## config.mk

```make
export PLATFORM = asap7
export DESIGN_NAME = interrupt_controller
export DESIGN_NICKNAME = d
export VERILOG_FILES = /design/src/rtl/nand_cpu_pkg.sv /design/src/rtl/irq_priority_enc.sv /design/src/rtl/interrupt_controller.sv
export SDC_FILE = /design/constraint.sdc
export NUM_CORES = 1
export LEC_CHECK = 0
export BUFFER_PORTS_ARGS = -buffer_cell BUFx4_ASAP7_75t_R
export CAP_MARGIN = 20
export CORE_UTILIZATION = 51
export CORNER = TC
export CTS_CLUSTER_DIAMETER = 8
export DETAILED_ROUTE_END_ITERATION = 8
export PLACE_DENSITY = 0.8
export SYNTH_ARGS = -nofsm -noshare
export SYNTH_HDL_FRONTEND = slang
export SYNTH_HIERARCHICAL = 1
export SYNTH_MINIMUM_KEEP_SIZE = 0
export SYNTH_SLANG_ARGS = --single-unit
```

## constraint.sdc

```tcl
# times in ps, capacitances in fF
create_clock -name clk -period 290 [get_ports clk]
set_input_delay 58 -clock clk [delete_from_list [all_inputs] [get_ports clk]]
set_output_delay 58 -clock clk [all_outputs]
set_load 0.5 [all_outputs]
```

## src/rtl/nand_cpu_pkg.sv

```systemverilog
// Shared types and widths for the NAND CPU and its interrupt controller.
package nand_cpu_pkg;

  localparam int unsigned IRQ_ID_W = 2;
  localparam int unsigned PC_W     = 8;

  typedef enum logic [1:0] {
    IRQ_IDLE,
    IRQ_REQUEST,
    IRQ_SERVICING
  } irq_state_t;

endpackage

```

## src/rtl/irq_priority_enc.sv

```systemverilog
// Fixed-priority encoder: the lowest set index of the candidate vector wins.
module irq_priority_enc
  import nand_cpu_pkg::*;
#(
  parameter int unsigned NUM_IRQ = 4
) (
  input  logic [NUM_IRQ-1:0]  i_cand,
  output logic                o_any,
  output logic [IRQ_ID_W-1:0] o_id
);

  always_comb begin
    o_any = |i_cand;
    o_id  = '0;
    // Walk downwards so the lowest set index is the last one written.
    for (int i = int'(NUM_IRQ) - 1; i >= 0; i--) begin
      if (i_cand[i]) o_id = IRQ_ID_W'(i);
    end
  end

endmodule

```

## src/rtl/interrupt_controller.sv

```systemverilog
// Edge-triggered interrupt controller with enable mask, one level of service and saved EPC.
module interrupt_controller
  import nand_cpu_pkg::*;
#(
  parameter int unsigned     NUM_IRQ  = 4,
  parameter logic [PC_W-1:0] VEC_BASE = 8'hF0
) (
  input  logic                clk,
  input  logic                rst,
  input  logic [NUM_IRQ-1:0]  irq_lines,
  input  logic                mask_we,
  input  logic [NUM_IRQ-1:0]  mask_wdata,
  output logic [NUM_IRQ-1:0]  mask,
  output logic                int_req,
  output logic [PC_W-1:0]     int_vector,
  input  logic                int_ack,
  input  logic [PC_W-1:0]     ack_pc,
  input  logic                int_return,
  output logic [PC_W-1:0]     epc,
  output logic                irq_active,
  output logic [IRQ_ID_W-1:0] active_id
);

  logic [NUM_IRQ-1:0]  r_prev, r_pending, r_mask;
  irq_state_t          r_state;
  logic [IRQ_ID_W-1:0] r_sel_id, r_active_id;
  logic                r_int_req, r_irq_active;
  logic [PC_W-1:0]     r_int_vector, r_epc;

  logic [NUM_IRQ-1:0]  w_edge, w_cand, w_sel_oh, w_clr, w_pending_d;
  logic                w_any, w_ack;
  logic [IRQ_ID_W-1:0] w_id;

  assign w_edge   = irq_lines & ~r_prev;
  assign w_cand   = r_pending & r_mask;
  assign w_sel_oh = NUM_IRQ'(1) << r_sel_id;
  assign w_ack    = (r_state == IRQ_REQUEST) && int_ack;
  assign w_clr    = w_ack ? w_sel_oh : '0;
  // A fresh edge on the line being acknowledged keeps it pending.
  assign w_pending_d = (r_pending & ~w_clr) | w_edge;

  irq_priority_enc #(
    .NUM_IRQ(NUM_IRQ)
  ) u_prio (
    .i_cand(w_cand),
    .o_any (w_any),
    .o_id  (w_id)
  );

  always_ff @(posedge clk) begin
    if (rst) begin
      r_prev    <= '0;
      r_pending <= '0;
      r_mask    <= '0;
    end else begin
      r_prev    <= irq_lines;
      r_pending <= w_pending_d;
      if (mask_we) r_mask <= mask_wdata;
    end
  end

  always_ff @(posedge clk) begin
    if (rst) begin
      r_state      <= IRQ_IDLE;
      r_sel_id     <= '0;
      r_int_req    <= 1'b0;
      r_int_vector <= '0;
      r_epc        <= '0;
      r_irq_active <= 1'b0;
      r_active_id  <= '0;
    end else begin
      case (r_state)
        IRQ_IDLE: begin
          if (w_any) begin
            r_state      <= IRQ_REQUEST;
            r_sel_id     <= w_id;
            r_int_req    <= 1'b1;
            r_int_vector <= VEC_BASE + PC_W'({w_id, 2'b00});
          end
        end
        IRQ_REQUEST: begin
          if (int_ack) begin
            r_state      <= IRQ_SERVICING;
            r_epc        <= ack_pc;
            r_active_id  <= r_sel_id;
            r_irq_active <= 1'b1;
            r_int_req    <= 1'b0;
          end else if (!(|(w_cand & w_sel_oh))) begin
            // Line was masked off before fetch took it; withdraw without consuming pending.
            r_state   <= IRQ_IDLE;
            r_int_req <= 1'b0;
          end
        end
        IRQ_SERVICING: begin
          if (int_return) begin
            r_state      <= IRQ_IDLE;
            r_irq_active <= 1'b0;
          end
        end
        default: r_state <= IRQ_IDLE;
      endcase
    end
  end

  assign mask       = r_mask;
  assign int_req    = r_int_req;
  assign int_vector = r_int_vector;
  assign epc        = r_epc;
  assign irq_active = r_irq_active;
  assign active_id  = r_active_id;

endmodule

```

==> results.yml, run 1 <==
placement:
  detailed_place_hpwl_um: 264
  placement.setup.worst_slack_ps: 57.5
  port-buffer-count: 42
  globalplace.congestion: 0.492
  placedInstanceArea_um2: 23.2
timing:
  layout_min_cycle_time_ps: 241
  rsz0062_at_grt: "false"
  fmax_ghz: 4.15
  setup_total_negative_slack_ps: 0
  worst_slew_margin_rel_pct: 79.2
  final_hold_viol_count: 0
  final.setup.worst_slack_ps: 48.8
  worstMarginPinSlew_ps: 66.6
  final.period_utilization_pct: 83.2
  report.final.slew_viol_count: 0
  fin_skew_ps: 3.64
  count_of_final_setup_violators: 0
global_route:
  grt_max_degree: 23
  globalRoute.busiestLayer: "M2"
  grt_overflow: 0
  first_pass_grt_wire_length_um: 573
  overall_global_routing_usage_pct: 6.98
  grtUsagem2_pct: 13.8
  gr-usage-m4_pct: 4.09
  use_m3_pct: 13.3
  first_global_vias: 1348
logic_synthesis:
  synth_simple_gate_area_share_pct: 21.0
  ys_seq_elements: 29
  synth.yosys.warnings: 33
  xor_xnor_share_of_the_synthesized_area_pct: 0
  synthesis.instances: 148
  area_share_of_fa_ha_maj_cells_after_synthesis_pct: 0
  post_synthesis_compound_gate_area_fraction_pct: 20.2
  sequential_fraction_of_the_synthesis_area_pct: 45.5
  netlist_area_um2: 18.6
  yosys.cell_types.count: 24
  dominant_combinational_cell_family_by_area_after_synthesis: "simple AND/OR/NAND/NOR gates"
  synthesis.area_per_instance_um2: 0.126
clock_network:
  quantity_of_gates_resized_following_cts: 0
  ctsHtreeMaxLevel: 2
  clock_tree.root_cell: "BUFx2"
  worst_skew_pair_latency_ps: 49
  ctsHoldBuffers: 0
  cts-root-to-sink-buffers: 2
  post_cts.repair.setup_buffers: 0
  clock_tree_from_tritoncts: "built"
  clock_sink_count: 29
  tritoncts.num_buffers: 5
  clock_transition_time_at_the_flip_flop_clock_pins_of_the_worst_setup_and_hold_paths_ps: 26
floorplanning:
  boundaryPins: 45
  fp.dieH_um: 8.04
  core_area_um2: 35.6
  floorplan.initialDensity_pct: 52.2
  rows: 22
  die_width_um: 8.04
  die_area_um2: 64.6
layout:
  fin_nets: 208
  drive_gt1_share_pct: 42.2
  num_antenna_cells: 0
  fin_area_um2: 23.8
  synthToLayoutAreaGrowth_pct: 28.0
critical_path:
  critical_path.endpoint_type: "output pin"
  worst-endpoint-arrival_ps: 183
  crit_path_start_kind: "register"
  crit_chain: "INVx2, BUFx4"
  critPathMaxFanout: 6
  cpMaxStageDelayCell: "DFFHQNx1"
  cp_num_buf_inv: 2
  worst_path_required_ps: 232
  path_class: "register to output pin"
  critPathTopFamily: "flip-flops"
  critical_path.max_stage_delay_ps: 77
detailed_routing:
  first_iter_violations: 18
  drt-m2-wl_um: 126
  wl_m3_um: 160
  via_count: 1326
  detail_route.wirelength_um: 334
  vias_per_cell: 5.74
  drt_pre_antenna_iters: 4
  wl_per_cell_um: 1.45
  m4_length_um: 27
  drc: 0
  antenna_violating_nets_post_route: 0
power:
  p_leak_nw: 22.0
  pwr_density_cell_nw_per_um2: 10700
  worst_ir_drop_vdd_mv: 2.88
run:
  drv_cap: 0
outcome:
  run_status: "finished clean"
hold_path:
  holdCritPathClass: "input port to register"
==> cell usage after synthesis <==
cell / n / area, µm²
OR3x1: 4 / 0.350
AO21x1: 5 / 0.437
OR4x2: 1 / 0.117
AND4x1: 2 / 0.204
AND2x2: 4 / 0.350
OAI22x1: 1 / 0.146
INVx2: 3 / 0.175
OAI21x1: 1 / 0.117
NOR2x1: 7 / 0.612
INVx1: 26 / 1.14
TIELOx1: 1 / 0.0437
OA211x2: 15 / 1.75
BUFx6f: 2 / 0.292
OA21x2: 3 / 0.306
AOI21x1: 5 / 0.583
AO32x1: 2 / 0.233
DFFHQNx1: 29 / 8.46
OR4x1: 5 / 0.510
INVx3: 1 / 0.0729
AOI211x1: 1 / 0.175
BUFx3: 2 / 0.175
OR2x2: 2 / 0.175
NAND2x1: 18 / 1.57
BUFx2: 8 / 0.583
==> worst reg2reg max path, stage by stage (launching register included) <==
cell	delay [ps]
DFFHQNx1	64
NOR2x1	27
OR4x2	50
NAND2x1	15
OR2x2	34
NAND2x1	11
OA211x2	36
==> logic make-up after synthesis <==
group / Yosys count
DFF: 29
buffers and inverters: 42
other: 1
and+or+nand+nor: 43
AOI/OAI and AO/OA: 33
==> layout make-up <==
cell class                 instances  area, µm²
multi-input combinational         76       7.64
clock buffer                       7      0.554
timing repair buffer              43       4.37
sequential                        29       8.46
tie                                2     0.0875
fill                             212       11.8
tap                               44       1.28
inverter                          30       1.39
==> through the flow <==
| step | total power, mW | hold slack [ps] | instances | utilization (%) |
|---|---|---|---|---|
| after floorplan | 0.174 | 51.6 | 149 | - |
| after global placement | 0.193 | 53.6 | 224 | 65.2 |
| after detailed placement | 0.194 | 55.1 | 224 | 65.2 |
| after CTS | 0.255 | 33.0 | 231 | 66.8 |
| after global routing | 0.261 | 30.6 | 231 | 66.8 |
| final | 0.254 | 33.1 | 231 | 66.8 |
==> power by group <==
part | switching [mW] | total [mW] | internal [mW]
clock | 0.0378 | 0.0650 | 0.0272
combinational | 0.0204 | 0.0514 | 0.0310
sequential | 0.00826 | 0.137 | 0.129
==> sequential cells by signal, summed over array words and instances (netlist names), 2 cells and up <==
register / flops
int_vector: 2
epc: 8
r_state: 2
r_pending: 4
mask: 4
r_prev: 4
active_id: 2
==> placed cells by master, fill, tap and decap left out, types with 4 or more instances in the layout <==
cell / instances
BUFx4: 42
DFFHQNx1: 29
INVx1: 26
NAND2x1: 18
OA211x2: 15
NOR2x1: 7
BUFx2: 6
AO21x1: 5
OR4x1: 5
AOI21x1: 5
OR3x1: 4
AND2x2: 4
==> metal layers <==
| metal | vias to the layer above | share of wire [%] |
|---|---|---|
| M7 | - | 0 |
| M4 | 26 | 8.1 |
| M1 | 549 | - |
| M5 | 0 | 6.0 |
| M6 | 0 | 0 |
| M3 | 74 | 48 |
| M2 | 677 | 38 |
==> final timing paths <==
kind,startpoint,to,slack (ps),depth (start not counted)
worst min register to register,r_prev[1],r_pending[1],50,1
worst max register to register,r_pending[1],r_sel_id[0],50,6
worst min-delay path,rst,r_pending[0],33,2
worst max-delay path,int_vector[3],int_vector[3],49,2
Note: power is estimated with default switching activity, not from simulation.
==> run 2: changes to the inputs <==
- clock period: 290 -> 230 ps (I/O delays scaled with it)
==> run 2 against run 1 <==
Non-clock buffer count is 14 higher. Cell count is 6.5% higher. Clock power is 65% higher.
==> results.yml, run 2 (synthesized netlist as in run 1, its figures left out) <==
floorplanning:
  boundaryPins: 45
  rows: 22
  die_width_um: 8.04
  fp.dieH_um: 8.04
  core_area_um2: 35.6
  floorplan.initialDensity_pct: 52.2
  die_area_um2: 64.6
layout:
  largest_register_ff_count: 8
  drive_gt1_share_pct: 47.5
  fill_cells: 195
  finish.utilization_pct: 71.2
  fin_nets: 222
  num_antenna_cells: 0
  fin_cells: 246
  synthToLayoutAreaGrowth_pct: 36.4
  final_common_cell: "BUFx4"
  final_cell_mix: "42 x BUFx4, 27 x DFFHQNx1, 26 x INVx1"
critical_path:
  crit_path_start_kind: "register"
  path_class: "register to register"
  worst-endpoint-arrival_ps: 273
  crit_chain: "NOR2x1, OR4x2, NAND2x1, OR2x2, NAND2x1, OA211x2"
  crit-reg2reg-launch: "r_pending[2]"
  timing.reg2reg.setup_slack_ps: 4
  worst-r2r-cell-count: 6
  cpMaxStageDelayCell: "DFFHQNx1"
  crit_top_cell: "NAND2x1"
  worst_r2r_endpoint: "int_vector[3]"
  critPathMaxFanout: 6
  worst_path_required_ps: 277
  critical_path.endpoint_type: "register"
  critical_path.max_stage_delay_ps: 62
power:
  worst_ir_drop_vdd_mv: 4.40
  p_leak_nw: 24.8
  pwr_density_cell_nw_per_um2: 13900
detailed_routing:
  drt-m2-wl_um: 129
  via_count: 1399
  antenna_violating_nets_post_route: 0
  m4_length_um: 32
  first_iter_violations: 17
  vias_per_cell: 5.69
  detail_route.wirelength_um: 349
  wl_per_cell_um: 1.42
  wl_m3_um: 164
  drc: 0
  drt_pre_antenna_iters: 2
hold_path:
  timing.hold.worst_endpoint: "int_vector[4]"
  worstHoldStart: "rst"
  holdCritPathClass: "input port to register"
  cell_count_of_the_worst_hold_path: 2
clock_network:
  clock_tree_from_tritoncts: "built"
  clock_tree.root_cell: "BUFx2"
  clock_sink_count: 29
  cts-root-to-sink-buffers: 2
  ctsHoldBuffers: 0
  tritoncts.num_buffers: 5
  ctsHtreeMaxLevel: 2
  worst_skew_pair_latency_ps: 50
  clock_transition_time_at_the_flip_flop_clock_pins_of_the_worst_setup_and_hold_paths_ps: 28
placement:
  numPlacedInstances: 230
  placement.setup.worst_slack_ps: -0.132
  detailed_place_hpwl_um: 270
  port-buffer-count: 42
  globalplace.congestion: 0.496
global_route:
  first_global_vias: 1344
  overall_global_routing_usage_pct: 6.95
  grt_max_degree: 22
  first_pass_grt_wire_length_um: 573
  grt_overflow: 0
timing:
  final.period_utilization_pct: 98.3
  worstMarginPinSlew_ps: 46.0
  final.setup.worst_slack_ps: 3.89
  report.final.slew_viol_count: 0
  setup_total_negative_slack_ps: 0
  worst_slew_margin_rel_pct: 85.6
  final_hold_viol_count: 0
  count_of_final_setup_violators: 0
  hold_slack_ps: 20.3
  fmax_ghz: 4.42
  layout_min_cycle_time_ps: 226
  fin_skew_ps: 4.64
run:
  drv_cap: 0
outcome:
  run_status: "finished clean"
==> run 2: cell types whose count changed in the layout (fill, tap and decap cells not counted), sizes merged <==
cell | before | now
BUF | 50 | 65
==> run 2: worst max path at each step <==
| stage | slack, ps | cells after the start | from | to |
|---|---|---|---|---|
| after CTS | 0.2 | 6 | r_pending[2] | r_sel_id[0] |
| final | 4 | 6 | r_pending[2] | int_vector[3] |
| after global placement | 7 | 6 | r_pending[1] | r_sel_id[0] |
| after global routing | -2 | 6 | mask[2] | int_vector[3] |
| after detailed placement | -0.1 | 6 | r_pending[1] | int_vector[3] |
| after floorplan | 0.2 | 7 | r_pending[0] | r_sel_id[0] |
==> run 2: area by class of cell <==
type | instances | area [µm²] | area share (%)
well taps | 44 | 1.28 | 5.06
multi-input cells | 76 | 7.64 | 30.1
inverters | 30 | 1.39 | 5.47
clock buffers | 8 | 0.802 | 3.16
tie cells | 2 | 0.0875 | 0.345
flip-flops and latches | 29 | 8.49 | 33.5
repair buffers | 57 | 5.66 | 22.3
==> run 2: routing by layer <==
metal	track usage [%]	share of wire [%]
M7	0	0
M6	0	0
M5	3.57	6.3
M4	3.78	9.2
M3	14.0	47
M2	12.9	37
==> run 2: critical path, delay by kind of cell, from the launching register on <==
family / cells / cell delay, ps
DFF: 1 / 62
AOI/OAI and AO/OA: 1 / 35
and+or+nand+nor: 5 / 126
==> run 2: repair_timing <==
action / 4_1_cts / 5_1_grt
pin swaps: 0 / 2
setup endpoints to repair: 3 / 4
endpoints found under the hold margin: 0 / 0
resized for setup: 1 / 1
setup buffers: 2 / 6
==> run 2: power breakdown <==
group          leakage (nW)  switching (mW)  total (mW)  internal, mW
registers              6.61         0.00879       0.172         0.163
clock network         0.921          0.0507       0.107        0.0559
logic                  17.3          0.0290      0.0746        0.0456
==> run 2: metrics by stage <==
step | instance area (µm²) | power, mW
floorplan | 18.7 | 0.221
global placement | 23.8 | 0.246
detailed placement | 23.8 | 0.247
CTS | 24.8 | 0.350
global route | 25.3 | 0.363
finish | 25.3 | 0.353
==> run 3: changes to the inputs <==
--- a/config.mk
+++ b/config.mk
@@ -6,11 +6,11 @@
 export NUM_CORES = 1
 export LEC_CHECK = 0
-export BUFFER_PORTS_ARGS = -buffer_cell BUFx4_ASAP7_75t_R
 export CAP_MARGIN = 20
-export CORE_UTILIZATION = 51
+export CORE_UTILIZATION = 61
 export CORNER = TC
 export CTS_CLUSTER_DIAMETER = 8
 export DETAILED_ROUTE_END_ITERATION = 8
-export PLACE_DENSITY = 0.8
+export DONT_BUFFER_PORTS = 1
+export PLACE_DENSITY = 0.79
 export SYNTH_ARGS = -nofsm -noshare
 export SYNTH_HDL_FRONTEND = slang
==> constraint.sdc (replaced) <==
# times in ps, capacitances in fF
create_clock -name clk -period 230 [get_ports clk]
set_input_delay 11.5 -clock clk [delete_from_list [all_inputs] [get_ports clk]]
set_output_delay 11.5 -clock clk [all_outputs]
set_load 0.5 [all_outputs]
==> run 3 against run 2 <==
The run now ends with negative setup slack unresolved. Clock power about the same. Clock-buffer cell count unchanged. Sequential power about the same. Design area decreased by 6.2%. Register-to-register slack got worse by 7 ps. Routed wire length decreased by 1.1%. Global-route usage increased by 0.96 points. Power decreased by 4.2%. Critical path type unchanged. Critical endpoint unchanged. Highest routed layer unchanged.
==> results.yml, run 3 (synthesized netlist as in run 1, its figures left out) <==
critical_path:
  crit_top_cell: "NAND2x1"
  crit_chain: "NOR2x1, OR4x2, NAND2x1, OR2x2, NAND2x1, OA211x2"
  critPathMaxFanout: 6
  cp_num_buf_inv: 0
  cpMaxStageDelayCell: "DFFHQNx1"
  critPathTopFamily: "simple AND/OR/NAND/NOR gates"
  critical_path.max_stage_delay_ps: 65
  critical_path.endpoint_type: "register"
  worst-endpoint-arrival_ps: 278
  worst_path_required_ps: 275
  crit_path_start_kind: "register"
  timing.reg2reg.setup_slack_ps: -3
  path_class: "register to register"
floorplanning:
  fp.dieH_um: 7.52
  core_area_um2: 29.5
  rows: 20
  die_area_um2: 56.5
  die_width_um: 7.52
  floorplan.initialDensity_pct: 63.1
  boundaryPins: 45
detailed_routing:
  vias_per_cell: 5.68
  drc: 0
  wl_per_cell_um: 1.44
  via_count: 1362
  first_iter_violations: 26
  antenna_violating_nets_post_route: 0
  detail_route.wirelength_um: 345
  drt_pre_antenna_iters: 4
timing:
  fmax_ghz: 4.29
  fin_skew_ps: 4.27
  final.setup.worst_slack_ps: -3.16
  worstMarginPinSlew_ps: 67.0
  worst_slew_margin_rel_pct: 79.1
  layout_min_cycle_time_ps: 233
  final_hold_viol_count: 0
  final.period_utilization_pct: 101
  report.final.slew_viol_count: 0
  rsz0062_at_grt: "true"
  count_of_final_setup_violators: 2
layout:
  fin_nets: 220
  finish.utilization_pct: 80.7
  synthToLayoutAreaGrowth_pct: 27.9
  final_cell_mix: "49 x BUFx2, 29 x DFFHQNx1, 26 x INVx1"
  drive_gt1_share_pct: 46.0
  largest_register_ff_count: 8
  num_antenna_cells: 0
  final_common_cell: "BUFx2"
power:
  pwr_density_cell_nw_per_um2: 14200
  total_power_uw: 338
  worst_ir_drop_vdd_mv: 9.96
  p_leak_nw: 21.4
clock_network:
  clock_tree.root_cell: "BUFx2"
  clock_tree_from_tritoncts: "built"
  clock_sink_count: 29
  clock_transition_time_at_the_flip_flop_clock_pins_of_the_worst_setup_and_hold_paths_ps: 28
  cts-root-to-sink-buffers: 2
  tritoncts.num_buffers: 5
  worst_skew_pair_latency_ps: 50
  quantity_of_gates_resized_following_cts: 0
  ctsHtreeMaxLevel: 2
global_route:
  grt_overflow: 0
  first_global_vias: 1457
  first_pass_grt_wire_length_um: 580
  grt_max_degree: 22
  overall_global_routing_usage_pct: 7.91
hold_path:
  holdCritPathClass: "input port to register"
placement:
  port-buffer-count: 0
  placement.setup.worst_slack_ps: 5.70
  detailed_place_hpwl_um: 238
  globalplace.congestion: 0.499
run:
  drv_cap: 0
outcome:
  violations: "negative setup slack"
  run_status: "finished, violations left"
-- run 3: cell types whose count changed in the layout (fill, tap and decap cells not counted) --
cell      change
BUFx2        +44
BUFx3         -4
BUFx4        -42
DFFHQNx2      -2
DFFHQNx1      +2
-- run 3: worst reg2reg max path, delay by kind of cell (launching register included) --
family | cells | stage delay (ps)
AND/OR/NAND/NOR | 5 | 128
flip-flops | 1 | 65
AO/OA/AOI/OAI | 1 | 36
-- run 3: final cells by class --
type,instances,area (µm²)
Sequential cell,29,8.46
Clock buffer,8,0.802
Timing Repair Buffer,55,4.23
Inverter,30,1.39
Tie cell,2,0.0875
Fill cell,147,5.69
Tap cell,40,1.17
Multi-Input combinational cell,76,7.64
-- run 3: power breakdown --
group	total [mW]	switching, mW	internal, mW
combinational	0.0597	0.0270	0.0327
clock	0.106	0.0501	0.0558
sequential	0.173	0.00991	0.163
total	0.338	0.0870	0.251
-- run 3: layer usage --
layer	vias to the layer above	share of wire [%]	global-route usage (%)	wire [µm]
M7	-	0	0	0
M6	0	0	0	0
M5	0	6.4	4.48	22
M4	30	9.3	3.45	32
M3	67	50	16.3	171
M2	691	34	14.5	118
M1	574	-	-	-
-- run 3: repair_timing --
action	4_1_cts	5_1_grt
endpoints found under the hold margin	29	1
hold buffers	43	1
setup buffers	0	3
endpoints found under the setup margin	0	2
-- run 3: through the flow --
step / TNS [ps] / hold slack [ps] / cells / cell area [µm²]
floorplan: 0 / 18.5 / 149 / 18.7
global placement: 0 / 7.48 / 185 / 19.5
detailed placement: 0 / 7.78 / 185 / 19.5
CTS: 0 / 1.18 / 236 / 23.4
global route: -14.9 / 0.551 / 240 / 23.8
finish: -5.36 / 3.67 / 240 / 23.8
-- run 3: final timing paths --
kind / start / endpoint / cells after the start
setup / recovery: r_pending[3] / int_vector[3] / 6
hold / removal: int_return / irq_active / 4
setup reg to reg: r_pending[3] / int_vector[3] / 6
hold reg to reg: int_vector[4] / int_vector[4] / 1
